$ cat src/rtl/kovacs_protocol_seq.sv
// Programmable multi-phase DAC source sequencer: routes one of N_SRC streams per step, repeats or runs forever.
// Outputs data_o/indicator_o are registered and trail step_o by one cycle.
module kovacs_protocol_seq #(
  parameter int IN_W    = 16,
  parameter int OUT_W   = 14,
  parameter int N_SRC   = 4,
  parameter int N_STEPS = 4,
  parameter int CNT_W   = 32,
  parameter int REP_W   = 16,
  localparam int SEL_W  = (N_SRC > 1) ? $clog2(N_SRC) : 1,
  localparam int STEP_W = (N_STEPS > 1) ? $clog2(N_STEPS) : 1
) (
  input  logic                       clk_i,
  input  logic                       rst_ni,
  input  logic [N_SRC*IN_W-1:0]      src_i,
  input  logic [N_STEPS*SEL_W-1:0]   sel_i,
  input  logic [N_STEPS*CNT_W-1:0]   dur_i,
  input  logic [STEP_W:0]            n_steps_i,
  input  logic [REP_W-1:0]           n_reps_i,
  input  logic                       start_i,
  input  logic                       stop_i,
  output logic [OUT_W-1:0]           data_o,
  output logic [OUT_W-1:0]           indicator_o,
  output logic [STEP_W-1:0]          step_o,
  output logic                       busy_o,
  output logic                       done_o
);

  typedef enum logic {
    S_IDLE = 1'b0,
    S_RUN  = 1'b1
  } state_t;

  localparam logic [OUT_W-1:0] IND_HOT = {1'b0, {(OUT_W-1){1'b1}}};

  state_t                     r_state, w_state_nx;
  logic [STEP_W-1:0]          r_step, w_step_nx;
  logic [CNT_W-1:0]           r_cnt, w_cnt_nx;
  logic [REP_W-1:0]           r_rep, w_rep_nx;
  logic                       r_done, w_done_nx;
  logic [N_STEPS*SEL_W-1:0]   r_sel, w_sel_nx;
  logic [N_STEPS*CNT_W-1:0]   r_dur, w_dur_nx;
  logic [STEP_W-1:0]          r_last, w_last_nx;
  logic [REP_W-1:0]           r_nreps, w_nreps_nx;
  logic [OUT_W-1:0]           r_data, w_data_nx;
  logic [OUT_W-1:0]           r_ind, w_ind_nx;

  logic [CNT_W-1:0]           w_dur_cur;
  logic [REP_W-1:0]           w_rep_inc;
  logic [STEP_W:0]            w_nsteps_m1;
  logic [STEP_W-1:0]          w_last_in;
  logic [SEL_W-1:0]           w_sel_cur;
  logic [31:0]                w_sel_ext;
  logic [SEL_W-1:0]           w_src_idx;

  // n_steps of 0 runs one step; anything above N_STEPS runs all of them
  always_comb begin
    w_nsteps_m1 = n_steps_i - (STEP_W+1)'(1);
    w_last_in   = w_nsteps_m1[STEP_W-1:0];
    if (n_steps_i == '0) begin
      w_last_in = '0;
    end else if (n_steps_i > (STEP_W+1)'(N_STEPS)) begin
      w_last_in = STEP_W'(N_STEPS - 1);
    end
  end

  assign w_dur_cur = r_dur[r_step*CNT_W +: CNT_W];
  assign w_rep_inc = r_rep + REP_W'(1);

  always_comb begin
    w_state_nx = r_state;
    w_step_nx  = r_step;
    w_cnt_nx   = r_cnt;
    w_rep_nx   = r_rep;
    w_done_nx  = 1'b0;
    w_sel_nx   = r_sel;
    w_dur_nx   = r_dur;
    w_last_nx  = r_last;
    w_nreps_nx = r_nreps;
    case (r_state)
      S_IDLE: begin
        w_step_nx = '0;
        w_cnt_nx  = '0;
        if (start_i && !stop_i) begin
          w_state_nx = S_RUN;
          w_rep_nx   = '0;
          w_sel_nx   = sel_i;
          w_dur_nx   = dur_i;
          w_last_nx  = w_last_in;
          w_nreps_nx = n_reps_i;
        end
      end
      S_RUN: begin
        if (stop_i) begin
          w_state_nx = S_IDLE;
          w_step_nx  = '0;
          w_cnt_nx   = '0;
          w_rep_nx   = '0;
        end else if (r_cnt == w_dur_cur) begin
          w_cnt_nx = '0;
          if (r_step == r_last) begin
            w_step_nx = '0;
            w_rep_nx  = w_rep_inc;
            // n_reps of 0 never matches here, so rep_q simply wraps
            if (r_nreps != '0 && w_rep_inc == r_nreps) begin
              w_state_nx = S_IDLE;
              w_done_nx  = 1'b1;
            end
          end else begin
            w_step_nx = r_step + STEP_W'(1);
          end
        end else begin
          w_cnt_nx = r_cnt + CNT_W'(1);
        end
      end
      default: begin
        w_state_nx = S_IDLE;
      end
    endcase
  end

  // Idle always plays source 0; out-of-range selects also fall back to source 0
  always_comb begin
    w_sel_cur = '0;
    if (r_state == S_RUN) begin
      w_sel_cur = r_sel[r_step*SEL_W +: SEL_W];
    end
    w_sel_ext = 32'(w_sel_cur);
    w_src_idx = (w_sel_ext >= 32'(N_SRC)) ? '0 : w_sel_cur;
    w_data_nx = src_i[w_src_idx*IN_W + (IN_W-OUT_W) +: OUT_W];
    w_ind_nx  = (r_state == S_RUN && r_step == '0) ? IND_HOT : '0;
  end

  always_ff @(posedge clk_i) begin
    if (!rst_ni) begin
      r_state <= S_IDLE;
      r_step  <= '0;
      r_cnt   <= '0;
      r_rep   <= '0;
      r_done  <= 1'b0;
      r_sel   <= '0;
      r_dur   <= '0;
      r_last  <= '0;
      r_nreps <= '0;
      r_data  <= '0;
      r_ind   <= '0;
    end else begin
      r_state <= w_state_nx;
      r_step  <= w_step_nx;
      r_cnt   <= w_cnt_nx;
      r_rep   <= w_rep_nx;
      r_done  <= w_done_nx;
      r_sel   <= w_sel_nx;
      r_dur   <= w_dur_nx;
      r_last  <= w_last_nx;
      r_nreps <= w_nreps_nx;
      r_data  <= w_data_nx;
      r_ind   <= w_ind_nx;
    end
  end

  assign data_o      = r_data;
  assign indicator_o = r_ind;
  assign step_o      = r_step;
  assign busy_o      = (r_state == S_RUN);
  assign done_o      = r_done;

endmodule

$ cat config.mk
export PLATFORM = asap7
export DESIGN_NAME = kovacs_protocol_seq
export DESIGN_NICKNAME = d
export VERILOG_FILES = /design/src/rtl/kovacs_protocol_seq.sv
export SDC_FILE = /design/constraint.sdc
export NUM_CORES = 1
export LEC_CHECK = 0
export BUFFER_PORTS_ARGS = -buffer_cell BUFx3_ASAP7_75t_R
export CAP_MARGIN = 20
export CORE_UTILIZATION = 51
export CORNER = TC
export DETAILED_ROUTE_END_ITERATION = 6
export PLACE_DENSITY = 0.78
export RECOVER_POWER = 25
export SYNTH_ARGS = -nofsm -noshare
export SYNTH_HDL_FRONTEND = slang
export SYNTH_SLANG_ARGS = --single-unit
export TNS_END_PERCENT = 10
$ cat constraint.sdc
# times in ps, capacitances in fF
create_clock -name clk_i -period 510 [get_ports clk_i]
set_clock_uncertainty 15 [all_clocks]
set_input_delay 76.5 -clock clk_i [delete_from_list [all_inputs] [get_ports clk_i]]
set_output_delay 76.5 -clock clk_i [all_outputs]
set_load 0.5 [all_outputs]
* Word level (Yosys, flattened, before mapping)
Index checks and enable logic that the tools add are counted.
** Storage, ports and cells
- Flip-flop bits (word level) :: 234
- Bits of input ports :: 223
- Output and inout bits :: 32
- Logic and storage cells :: 63
** Cells by class
- $add $sub $neg :: 5
- Magnitude comparators :: 1
- Equality and inequality tests :: 6
- Shift-type cells :: 3
- Mux-type cells :: 23
- Bitwise gates (word level) :: 4
- Reductions and logical operators :: 10
** Operators by type and width (count)
- $shiftx A128 B8 Y32 :: 1
- $mux W16 :: 4
- $mux W32 :: 2
- $pmux W32 S2 :: 1
- $shiftx A64 B8 Y14 :: 1
- $add A32 B1 Y32 const B :: 1
- $eq A32 B32 Y1 :: 1
- $pmux W16 S2 :: 1
- $add A16 B1 Y16 const B :: 1
- $eq A16 B16 Y1 :: 1
- $reduce_bool A16 Y1 :: 1
- $mux W13 :: 1
- $mux W2 :: 6
- $shiftx A8 B4 Y2 :: 1
- $add A6 B2 Y7 const B :: 1
- $mux W1 :: 6
- $ne A3 B2 Y1 const B :: 2
- $reduce_or A5 Y1 :: 1
- $not A1 Y1 :: 4
- $pmux W2 S2 :: 1
- $gt A3 B3 Y1 const B :: 1
- $logic_and A1 B1 Y1 :: 3
- $logic_not A3 Y1 :: 1
- $reduce_and A3 Y1 :: 1
- other kinds (8) :: 8

* Logic depth before layout (Yosys ltp)
Gate-level depths: netlist (run 1).
- Depth in word-level cells :: 8
- Depth in mapped cells :: 13
- Gate-level depth less buffers :: 9

* Worst setup path after synthesis (run 1)
Ideal clock, no wire load.
- Path kind :: register to register
- From :: register r_cnt[1]
- To :: register r_cnt[31]
- Library setup time :: 14.8 ps
- Arrival :: 505.9 ps
- Required time :: 480.2 ps
- Setup slack :: -25.8 ps
- Cell stages (with the launch flop) :: 12
- Buffers on the path :: 2
- Period minus slack after synthesis :: 535.8 ps
- Path through :: DFFHQNx1 > OR5x1 > OR4x1 > BUFx3 > OR5x1 > OR3x1 > OR3x1 > OR4x1 > BUFx3 > OR4x1 > XOR2x2 > AND2x4
** Between the ends
- Longest elaborated chain between the ends :: 4
- Elaborated cells between the ends (all ways) :: 5
- Those cells by class :: 1 x add/sub; 1 x eq/ne; 3 x mux
** Ends and longest elaborated chain
- start, declared :: line 38 : logic [CNT_W-1:0] r_cnt, w_cnt_nx;
- start signal, assigned :: line 150 : r_cnt <= w_cnt_nx;
- $add A32 B1 Y32 or $eq A32 B32 Y1 (tied branches) :: line 113, 99
- $mux W32 (*) :: line 99 : end else if (r_cnt == w_dur_cur) begin
- $mux W32 (*) :: line 94 : if (stop_i) begin
- $pmux W32 S2 (*) :: line 80 : case (r_state)
Mark *: on every way between the ends. The rest lies on a longest branch, timed or not.
A chain may end at the register's enable or synchronous reset.

* Worst setup path in the final report (run 1)
- From :: register r_cnt[14]
- To :: register r_cnt[31]
The elaborated chain is that of the path after synthesis.

==> results of run 1 <==
flip-flops by register name (all words and copies together) (netlist names):
register and flops:
r_sel 8, done_o 1, data_o 14, r_nreps 16
step_o 2, r_last 2, busy_o 1, r_dur 128
indicator_o 1, r_rep 16, r_cnt 32
cell usage after synthesis (all sizes together), types with 17 or more instances:
library cell	instances	area (µm²)
OA211	233	27.2
DFFHQN	221	64.4
NAND2	174	15.2
BUF	112	8.27
INV	103	4.51
OR2	74	6.47
AND2	50	4.43
OR3	47	4.11
AND3	44	3.85
AO21	42	3.67
XNOR2	31	4.97
XOR2	31	4.97
NOR2	28	2.45
OAI21	23	2.68
OA21	19	1.94
AOI21	17	1.98
OR4	17	1.74
layout make-up:
type                       instances  area, µm²  share of cell area
multi-input combinational        877       92.1               0.451
sequential                       221       64.5               0.315
timing repair buffer             377       32.3               0.158
clock buffer                      47       6.66              0.0326
inverter                         103       4.51              0.0220
tap                              134       3.91              0.0191
clock inverter                     2      0.423             0.00207
tie                                1     0.0437            0.000214
worst reg2reg max path, stage delays in order (launching register included):
cell and delay, ps:
DFFHQNx1 62, OR4x1 43, OR4x1 51, OR5x1 63, OR3x1 46, OR3x1 38
OR4x1 61, OR4x1 51, XOR2x2 37, AND2x4 18
timing repair:
item,4_1_cts,5_1_grt
setup buffers,0,0
hold buffers,93,0
endpoints found under the hold margin,93,0
metal layers:
| metal | global-route usage | routed length (µm) | vias up |
|---|---|---|---|
| M5 | 0.0208 | 110 | 0 |
| M7 | 0 | 0 | - |
| M6 | 0 | 0 | 0 |
| M4 | 0.0339 | 514 | 122 |
| M3 | 0.225 | 1860 | 913 |
| M2 | 0.276 | 1490 | 7049 |
| M1 | - | - | 5138 |
power by group:
part           switching, mW  internal [mW]
sequential            0.0183          0.549
clock                  0.189          0.238
combinational         0.0813          0.126
worst max path at each step:
stage / endpoint / slack [ps] / cells after the start
floorplan: r_cnt[31]$_SDFF_PP0_ / -10 / 11
global placement: r_cnt[31]$_SDFF_PP0_ / 24 / 9
detailed placement: r_cnt[31]$_SDFF_PP0_ / 19 / 9
CTS: r_cnt[31]$_SDFF_PP0_ / 14 / 9
global route: r_cnt[31]$_SDFF_PP0_ / 2 / 9
finish: r_cnt[31]$_SDFF_PP0_ / 9 / 9
kinds of logic (layout without fill, tap and decap cells):
| kind of cell | after synthesis | in the layout | share of synthesized area |
|---|---|---|---|
| AOI/OAI and AO/OA | 348 | 348 | 0.235 |
| xor gates and xnor gates | 62 | 62 | 0.0587 |
| buffers and inverters | 215 | 529 | 0.0754 |
| DFF | 221 | 221 | 0.381 |
| other | 1 | 1 | 0.000258 |
| and+or+nand+nor | 467 | 467 | 0.250 |
==> impl_metrics.py, run 1 <==
metrics = {
    "power": {
        "peakVddDrop_v": 0.00207,
        "leakage_nw": 196,
        "power_per_cell_area_nw_per_um2": 5880,
        "p_total_mw": 1.20,
    },
    "setup_path": {
        "crit_required_ps": 579,
        "startpoint_type": "flip-flop",
        "crit_start": "r_cnt[14]$_SDFF_PP0_",
        "end_kind": "flip-flop",
        "arrival_ps": 570,
        "r2r_end": "r_cnt[31]$_SDFF_PP0_",
        "r2r_start": "r_cnt[14]$_SDFF_PP0_",
        "r2r_slack_ps": 9,
        "crit_buf_inv": 0,
        "path_cells": "OR4x1 > OR4x1 > OR5x1 > OR3x1 > OR3x1 > OR4x1 > OR4x1 > XOR2x2 > AND2x4",
        "path_class": "reg2reg",
        "rr_worst_depth": 9,
        "critPathMaxFanout": 9,
        "critPathMostFrequentCell": "OR4x1",
        "critical-path-top-delay-family": "simple AND/OR/NAND/NOR gates",
        "slowest_stage": "OR5x1",
        "slowest_delay_ps": 63,
    },
    "cells_and_area": {
        "design_area_um2": 204,
        "final_cell_mix": "BUFx3, OA211x2, DFFHQNx1, NAND2x1, BUFx2",
        "antenna_cells": 0,
        "fill_cells": 1612,
        "nNetsFinal": 1831,
        "drive_gt1_frac": 0.537,
        "layout_commonest_cell": "BUFx3",
        "fin_cells": 1762,
        "final_util": 0.623,
        "area_delta_synth_final_pct": 20.7,
    },
    "yosys": {
        "syn_nets": 1537,
        "avgSynthCellArea_um2": 0.129,
        "syn_area_um2": 169,
        "synth_cells": 1314,
        "ys_types": 31,
        "ys_async_sr_fraction": 0,
        "synthFlopType": "DFFHQNx1",
        "ys.warnings.count": 1,
        "ys_seq_area_frac": 0.381,
        "ys_ff_latch": 221,
    },
    "die": {
        "dieArea_um2": 409,
        "core-area_um2": 328,
        "std_cell_rows": 67,
        "die_w_um": 20.2,
        "initial_core_util": 0.516,
        "ios": 255,
        "die_h_um": 20.2,
    },
    "clock_network": {
        "cts_resized": 0,
        "clk_pin_slew_ps": 16,
        "clk_path_buf_depth": 3,
        "clock_latency_ps": 101,
        "cts_tree": "done",
        "cts-htree-levels": 1,
        "cts-root-buf": "BUFx4",
        "cts.sinks": 221,
        "cts_buffers": 27,
    },
    "sta": {
        "rsz0062_at_grt": "false",
        "whs_ps": 7.27,
        "relSlewSlack": -0.0237,
        "report.final.slew_viol_count": 19,
        "worst_slew_pin_slew_ps": 328,
        "final.setup.worst_slack_ps": 9.08,
        "tns_ps": 0,
        "fmax_mhz": 2000,
        "hold_viol_final": 0,
        "min_period_over_period": 0.982,
        "post-route-min-period_ps": 501,
        "setup_viol": 0,
    },
    "run_status": {
        "outcome": "complete, but fails checks",
        "failed_checks": "slew limit",
    },
    "routing": {
        "drt-wirelength-per-cell_um": 2.25,
        "detail_route.vias_per_cell": 7.50,
        "wl_mm": 3.97,
        "drcViolationCount": 0,
        "ant_nets": 0,
        "vias": 13200,
        "drt_iter0_drc": 455,
        "dr.pass1.iters": 4,
    },
    "min_path": {
        "hold_depth": 3,
        "hold_path.startpoint": "n_reps_i[5]",
        "min_path_type": "in2reg",
        "hold_end": "r_nreps[5]$_SDFFE_PN0P_",
    },
    "job": {
        "drv_cap": 0,
    },
    "grt": {
        "grt_max_degree": 179,
        "grt_pass1_wl_mm": 6.12,
        "first_global_vias": 11900,
        "globalRouteOverflowTotal": 0,
        "grt_usage": 0.114,
    },
    "placement": {
        "finalWeightedCongestion": 0.581,
        "post-place-ws_ps": 18.6,
        "dpl-instance-area_um2": 191,
        "port_buffers": 245,
        "dp_hpwl_mm": 2.84,
        "place_inst": 1619,
    },
}
Note: power is estimated with default switching activity, not from simulation.
==> run 2: changes to the inputs <==
Settings changed: MAX_ROUTING_LAYER from default to M5.
==> run 2 against run 1 <==
Sequential power about the same. Critical endpoint unchanged. Sequential cell count unchanged. Clock-buffer cell count increased by 1. Hold slack improved by 1.6 ps. Total power increased by 2.3%. Non-clock buffer count decreased by 1. Combinational power about the same. Global-route usage increased by 3.5 points. Register-to-register slack improved by 9.9 ps. Critical path depth unchanged. Cell count decreased by 0.11%. Die area unchanged. Highest routed layer unchanged. The flow still finishes with violations (slew limit).
==> impl_metrics.py, run 2 (same netlist as run 1, synthesis figures left out) <==
metrics = {
    "run_status": {
        "outcome": "complete, but fails checks",
        "failed_checks": "slew limit",
    },
    "cells_and_area": {
        "fill_cells": 1622,
        "multi_input_area_um2": 92.1,
        "nNetsFinal": 1830,
        "drive_gt1_frac": 0.537,
        "largest_register_ffs": 128,
        "regArea_um2": 64.5,
        "area_delta_synth_final_pct": 20.5,
        "final_cell_mix": "BUFx3, OA211x2, DFFHQNx1, NAND2x1, BUFx2",
        "regMostFlops": "r_dur",
        "reg_top3": "r_dur: 128 flops, r_cnt: 32 flops",
        "design_area_um2": 204,
        "antenna_cells": 0,
        "layout_commonest_cell": "BUFx3",
    },
    "setup_path": {
        "crit_buf_inv": 0,
        "slowest_stage": "DFFHQNx1",
        "critical-path-top-delay-family": "simple AND/OR/NAND/NOR gates",
        "startpoint_type": "flip-flop",
        "critPathMostFrequentCell": "OR4x1",
        "end_kind": "flip-flop",
        "slowest_delay_ps": 63,
        "path_class": "reg2reg",
        "crit_required_ps": 579,
        "arrival_ps": 560,
        "path_cells": "OR4x1 > OR4x1 > OR5x1 > OR3x1 > OR3x1 > OR4x1 > OR4x1 > XOR2x2 > AND2x4",
        "critPathMaxFanout": 9,
    },
    "grt": {
        "grt_max_degree": 91,
        "globalRouteOverflowTotal": 0,
        "grt_usage": 0.149,
        "grt_pass1_wl_mm": 6.10,
        "first_global_vias": 11800,
    },
    "clock_network": {
        "clk_pin_slew_ps": 16,
        "cts.sinks": 221,
        "clk_path_buf_depth": 3,
        "clock_latency_ps": 100,
        "cts_resized": 0,
        "cts-htree-levels": 1,
        "cts-root-buf": "BUFx4",
        "cts_buffers": 27,
        "cts_tree": "done",
    },
    "die": {
        "initial_core_util": 0.516,
        "ios": 255,
        "die_w_um": 20.2,
        "dieArea_um2": 409,
        "die_h_um": 20.2,
        "std_cell_rows": 67,
        "core-area_um2": 328,
    },
    "sta": {
        "relSlewSlack": -0.306,
        "min_period_over_period": 0.963,
        "worst_slew_pin_slew_ps": 418,
        "post-route-min-period_ps": 491,
        "fmax_mhz": 2040,
        "hold_viol_final": 0,
        "setup_viol": 0,
        "report.final.slew_viol_count": 143,
        "final.setup.worst_slack_ps": 19.0,
        "rsz0062_at_grt": "false",
    },
    "power": {
        "peakVddDrop_v": 0.00215,
        "pwr-share-seq": 0.461,
        "leakage_nw": 196,
        "p_total_mw": 1.23,
        "power_per_cell_area_nw_per_um2": 6020,
        "p_sw_mw": 0.286,
        "intPower_mw": 0.943,
        "pwr-share-clk": 0.369,
        "sw_frac_of_total": 0.233,
        "combPwrFrac": 0.169,
    },
    "routing": {
        "dr.pass1.iters": 4,
        "ant_nets": 0,
        "drt_iter0_drc": 334,
        "vias": 13100,
        "detail_route.vias_per_cell": 7.46,
        "drcViolationCount": 0,
        "wl_m2_mm": 1.53,
        "wl_mm": 3.99,
        "wl_m4_um": 468,
        "drt-wirelength-per-cell_um": 2.27,
        "route.m3.wl_mm": 1.87,
    },
    "placement": {
        "finalWeightedCongestion": 0.636,
        "dpl-instance-area_um2": 191,
        "post-place-ws_ps": 29.7,
        "dp_hpwl_mm": 2.85,
        "port_buffers": 245,
    },
    "job": {
        "drv_cap": 0,
    },
    "min_path": {
        "min_path_type": "in2reg",
    },
}
run 2: layout make-up:
cell class | instances | area share
flip-flops and latches | 221 | 0.316
multi-input cells | 877 | 0.451
tie cells | 1 | 0.000214
well taps | 134 | 0.0191
repair buffers | 376 | 0.155
inverters | 103 | 0.0221
clock buffers | 48 | 0.0361
run 2: routing by layer:
metal | GRT usage | vias to the layer above | share of wire
M1 | - | 5135 | -
M2 | 0.277 | 7002 | 0.38
M3 | 0.228 | 855 | 0.47
M4 | 0.0288 | 134 | 0.12
M5 | 0.0224 | 0 | 0.029
M6 | - | 0 | 0
M7 | - | - | 0
run 2: metrics by stage:
step | TNS (ps) | util | std cells | hold WS [ps]
2_1_floorplan | -11.3 | - | 1314 | 52.3
3_3_place_gp | 0 | 0.581 | 1619 | 54.6
3_5_place_dp | 0 | 0.581 | 1619 | 54.8
4_1_cts | 0 | 0.624 | 1760 | 6.19
5_1_grt | 0 | 0.622 | 1760 | 2.79
6_report | 0 | 0.622 | 1760 | 8.89
run 2: power by group through the flow:
stage	sequential [mW]	clock [mW]	combinational, mW
after floorplan	0.581	0	0.139
after global placement	0.583	0	0.191
after detailed placement	0.583	0	0.192
after CTS	0.567	0.456	0.205
after global routing	0.568	0.472	0.217
final	0.567	0.454	0.208
run 2: repair_timing:
item                                   4_1_cts  5_1_grt
hold buffers                                93        0
endpoints found under the hold margin       93        0
setup buffers                                0        0
run 2: worst min-delay path, delay by kind of cell:
| family | cells | cell delay [ps] |
|---|---|---|
| buf+inv | 2 | 31 |
| compound gates | 1 | 29 |
run 2: worst paths after layout:
| check | end | slack (ps) | startpoint | cells after the start |
|---|---|---|---|---|
| setup / recovery | r_cnt[31]$_SDFF_PP0_ | 19 | r_cnt[14]$_SDFF_PP0_ | 9 |
| hold / removal | r_nreps[15]$_SDFFE_PN0P_ | 9 | n_reps_i[15] | 3 |
| setup reg to reg | r_cnt[31]$_SDFF_PP0_ | 19 | r_cnt[14]$_SDFF_PP0_ | 9 |
| hold reg to reg | r_cnt[24]$_SDFF_PP0_ | 57 | r_cnt[24]$_SDFF_PP0_ | 2 |
==> run 3: changes to the inputs <==
Clock period 510 ps to 450 ps, I/O delays scaled along.
==> run 3 against run 2 <==
The flow finishes with violations (setup timing). Critical endpoint is now r_rep[2]$_SDFFE_PN0P_. Combinational power up 23%. Largest power group unchanged. Sequential cell count stayed put. First-iteration DRC count is 25% higher. Global-route usage increased by 0.93 points. Worst setup slack worse by 24 ps. Clock power is 11% higher. Design area up 7.3%. Total power increased by 14%.
==> impl_metrics.py, run 3 (same netlist as run 1, synthesis figures left out) <==
metrics = {
    "run_status": {
        "outcome": "complete, but fails checks",
        "failed_checks": "setup timing",
    },
    "cells_and_area": {
        "antenna_cells": 0,
        "area_delta_synth_final_pct": 29.3,
        "reg_top3": "r_dur: 128 flops, r_cnt: 32 flops",
        "drive_gt1_frac": 0.583,
        "layout_commonest_cell": "BUFx3",
        "fill_cells": 1506,
        "nNetsFinal": 1996,
        "final_cell_mix": "BUFx3, BUFx2, OA211x2, DFFHQNx1, NAND2x1",
        "regMostFlops": "r_dur",
        "fin_cells": 1924,
        "largest_register_ffs": 128,
    },
    "setup_path": {
        "r2r_end": "r_rep[2]$_SDFFE_PN0P_",
        "critPathMaxFanout": 8,
        "crit_required_ps": 518,
        "r2r_slack_ps": -5,
        "arrival_ps": 523,
        "end_kind": "flip-flop",
        "startpoint_type": "flip-flop",
        "path_class": "reg2reg",
        "rr_worst_depth": 11,
        "r2r_start": "step_o[0]$_SDFFE_PN0P_",
    },
    "min_path": {
        "min_path_type": "in2reg",
        "hold_depth": 3,
        "hold_path.startpoint": "dur_i[63]",
        "hold_end": "r_dur[63]$_SDFFE_PN0P_",
    },
    "power": {
        "peakVddDrop_v": 0.00252,
        "p_total_mw": 1.40,
        "leakage_nw": 220,
        "power_per_cell_area_nw_per_um2": 6410,
    },
    "sta": {
        "report.final.slew_viol_count": 0,
        "fmax_mhz": 2200,
        "relSlewSlack": 0.295,
        "hold_viol_final": 0,
        "post-route-min-period_ps": 455,
        "min_period_over_period": 1.01,
        "rsz0062_at_grt": "true",
        "final.setup.worst_slack_ps": -5.07,
        "setup_viol": 14,
        "worst_slew_pin_slew_ps": 226,
    },
    "clock_network": {
        "clk_path_buf_depth": 3,
        "cts_tree": "done",
        "cts-htree-levels": 1,
        "clock_latency_ps": 100,
        "cts.sinks": 221,
        "clk_pin_slew_ps": 16,
        "cts-root-buf": "BUFx4",
        "cts_buffers": 27,
    },
    "grt": {
        "grt_pass1_wl_mm": 6.49,
        "grt_usage": 0.158,
        "first_global_vias": 12800,
        "globalRouteOverflowTotal": 0,
        "grt_max_degree": 119,
    },
    "placement": {
        "finalWeightedCongestion": 0.643,
        "dp_hpwl_mm": 2.97,
        "place_inst": 1656,
        "port_buffers": 245,
    },
    "routing": {
        "vias": 14000,
        "drcViolationCount": 0,
        "wl_mm": 4.30,
        "drt-wirelength-per-cell_um": 2.23,
        "drt_iter0_drc": 418,
        "detail_route.vias_per_cell": 7.28,
        "ant_nets": 0,
        "dr.pass1.iters": 4,
    },
    "die": {
        "die_h_um": 20.2,
        "dieArea_um2": 409,
        "initial_core_util": 0.516,
        "ios": 255,
        "die_w_um": 20.2,
        "core-area_um2": 328,
        "std_cell_rows": 67,
    },
    "job": {
        "drv_cap": 0,
    },
}
==> run 3: cell count changes in the layout (fill, tap and decap cells not counted), sizes merged <==
cell	change
INV	+1
BUF	+163
==> run 3: worst max-delay path: stages, from the launching register on <==
cell and delay (ps):
DFFHQNx3 80, BUFx12f 29, BUFx12f 22, NAND2x1 10, OA211x2 28, AO21x1 22
XNOR2x2 37, OR5x1 38, OR4x1 43, OR3x2 49, OR4x1 44, AOI21x1 13
==> run 3: area by class of cell <==
cell class	instances	area, µm²	share of cell area
multi-input combinational	877	92.6	0.423
sequential	221	64.5	0.294
timing repair buffer	542	46.4	0.212
clock buffer	45	6.97	0.0318
inverter	103	4.53	0.0207
tap	134	3.91	0.0178
clock inverter	1	0.117	0.000533
tie	1	0.0437	0.000200
==> run 3: power breakdown <==
group          switching [mW]  internal [mW]
sequential             0.0217          0.622
clock                   0.214          0.291
combinational          0.0991          0.156
==> run 3: how the worst max path moves through the flow <==
stage	startpoint	to	slack (ps)
2_1_floorplan	r_cnt[2]$_SDFF_PP0_	r_cnt[31]$_SDFF_PP0_	-70
3_3_place_gp	r_cnt[4]$_SDFF_PP0_	r_cnt[27]$_SDFF_PP0_	-13
3_5_place_dp	r_cnt[4]$_SDFF_PP0_	r_cnt[27]$_SDFF_PP0_	-19
4_1_cts	step_o[0]$_SDFFE_PN0P_	step_o[1]$_SDFFE_PN0P_	-2
5_1_grt	step_o[0]$_SDFFE_PN0P_	r_rep[8]$_SDFFE_PN0P_	-12
6_report	step_o[0]$_SDFFE_PN0P_	r_rep[2]$_SDFFE_PN0P_	-5
==> run 3: timing repair <==
| action | CTS | global route |
|---|---|---|
| endpoints found under the setup margin | 23 | 43 |
| resized for setup | 6 | 24 |
| hold buffers | 179 | 31 |
| pin swaps | 2 | 21 |
| cloned | 0 | 1 |
| setup buffers | 4 | 7 |
| endpoints found under the hold margin | 95 | 32 |
==> run 3: through the flow <==
step	hold slack, ps	util	setup TNS, ps	instance area (µm²)	worst slack, ps
floorplan	52.3	-	-390	169	-70.1
global placement	54.8	0.592	-33.6	194	-13.2
detailed placement	54.8	0.592	-59.3	194	-18.9
CTS	0.0521	0.656	-1.90	215	-1.90
global route	0.0629	0.667	-182	219	-12.2
finish	6.11	0.667	-29.2	219	-5.07
==> run 3: per-layer routing <==
layer | vias to the layer above | share of wire | GRT usage | routed length [µm]
M7 | - | 0 | - | 0
M6 | 0 | 0 | - | 0
M5 | 0 | 0.031 | 0.0252 | 134
M4 | 132 | 0.12 | 0.0299 | 518
M3 | 991 | 0.49 | 0.251 | 2110
M2 | 7428 | 0.36 | 0.282 | 1540
M1 | 5465 | - | - | -
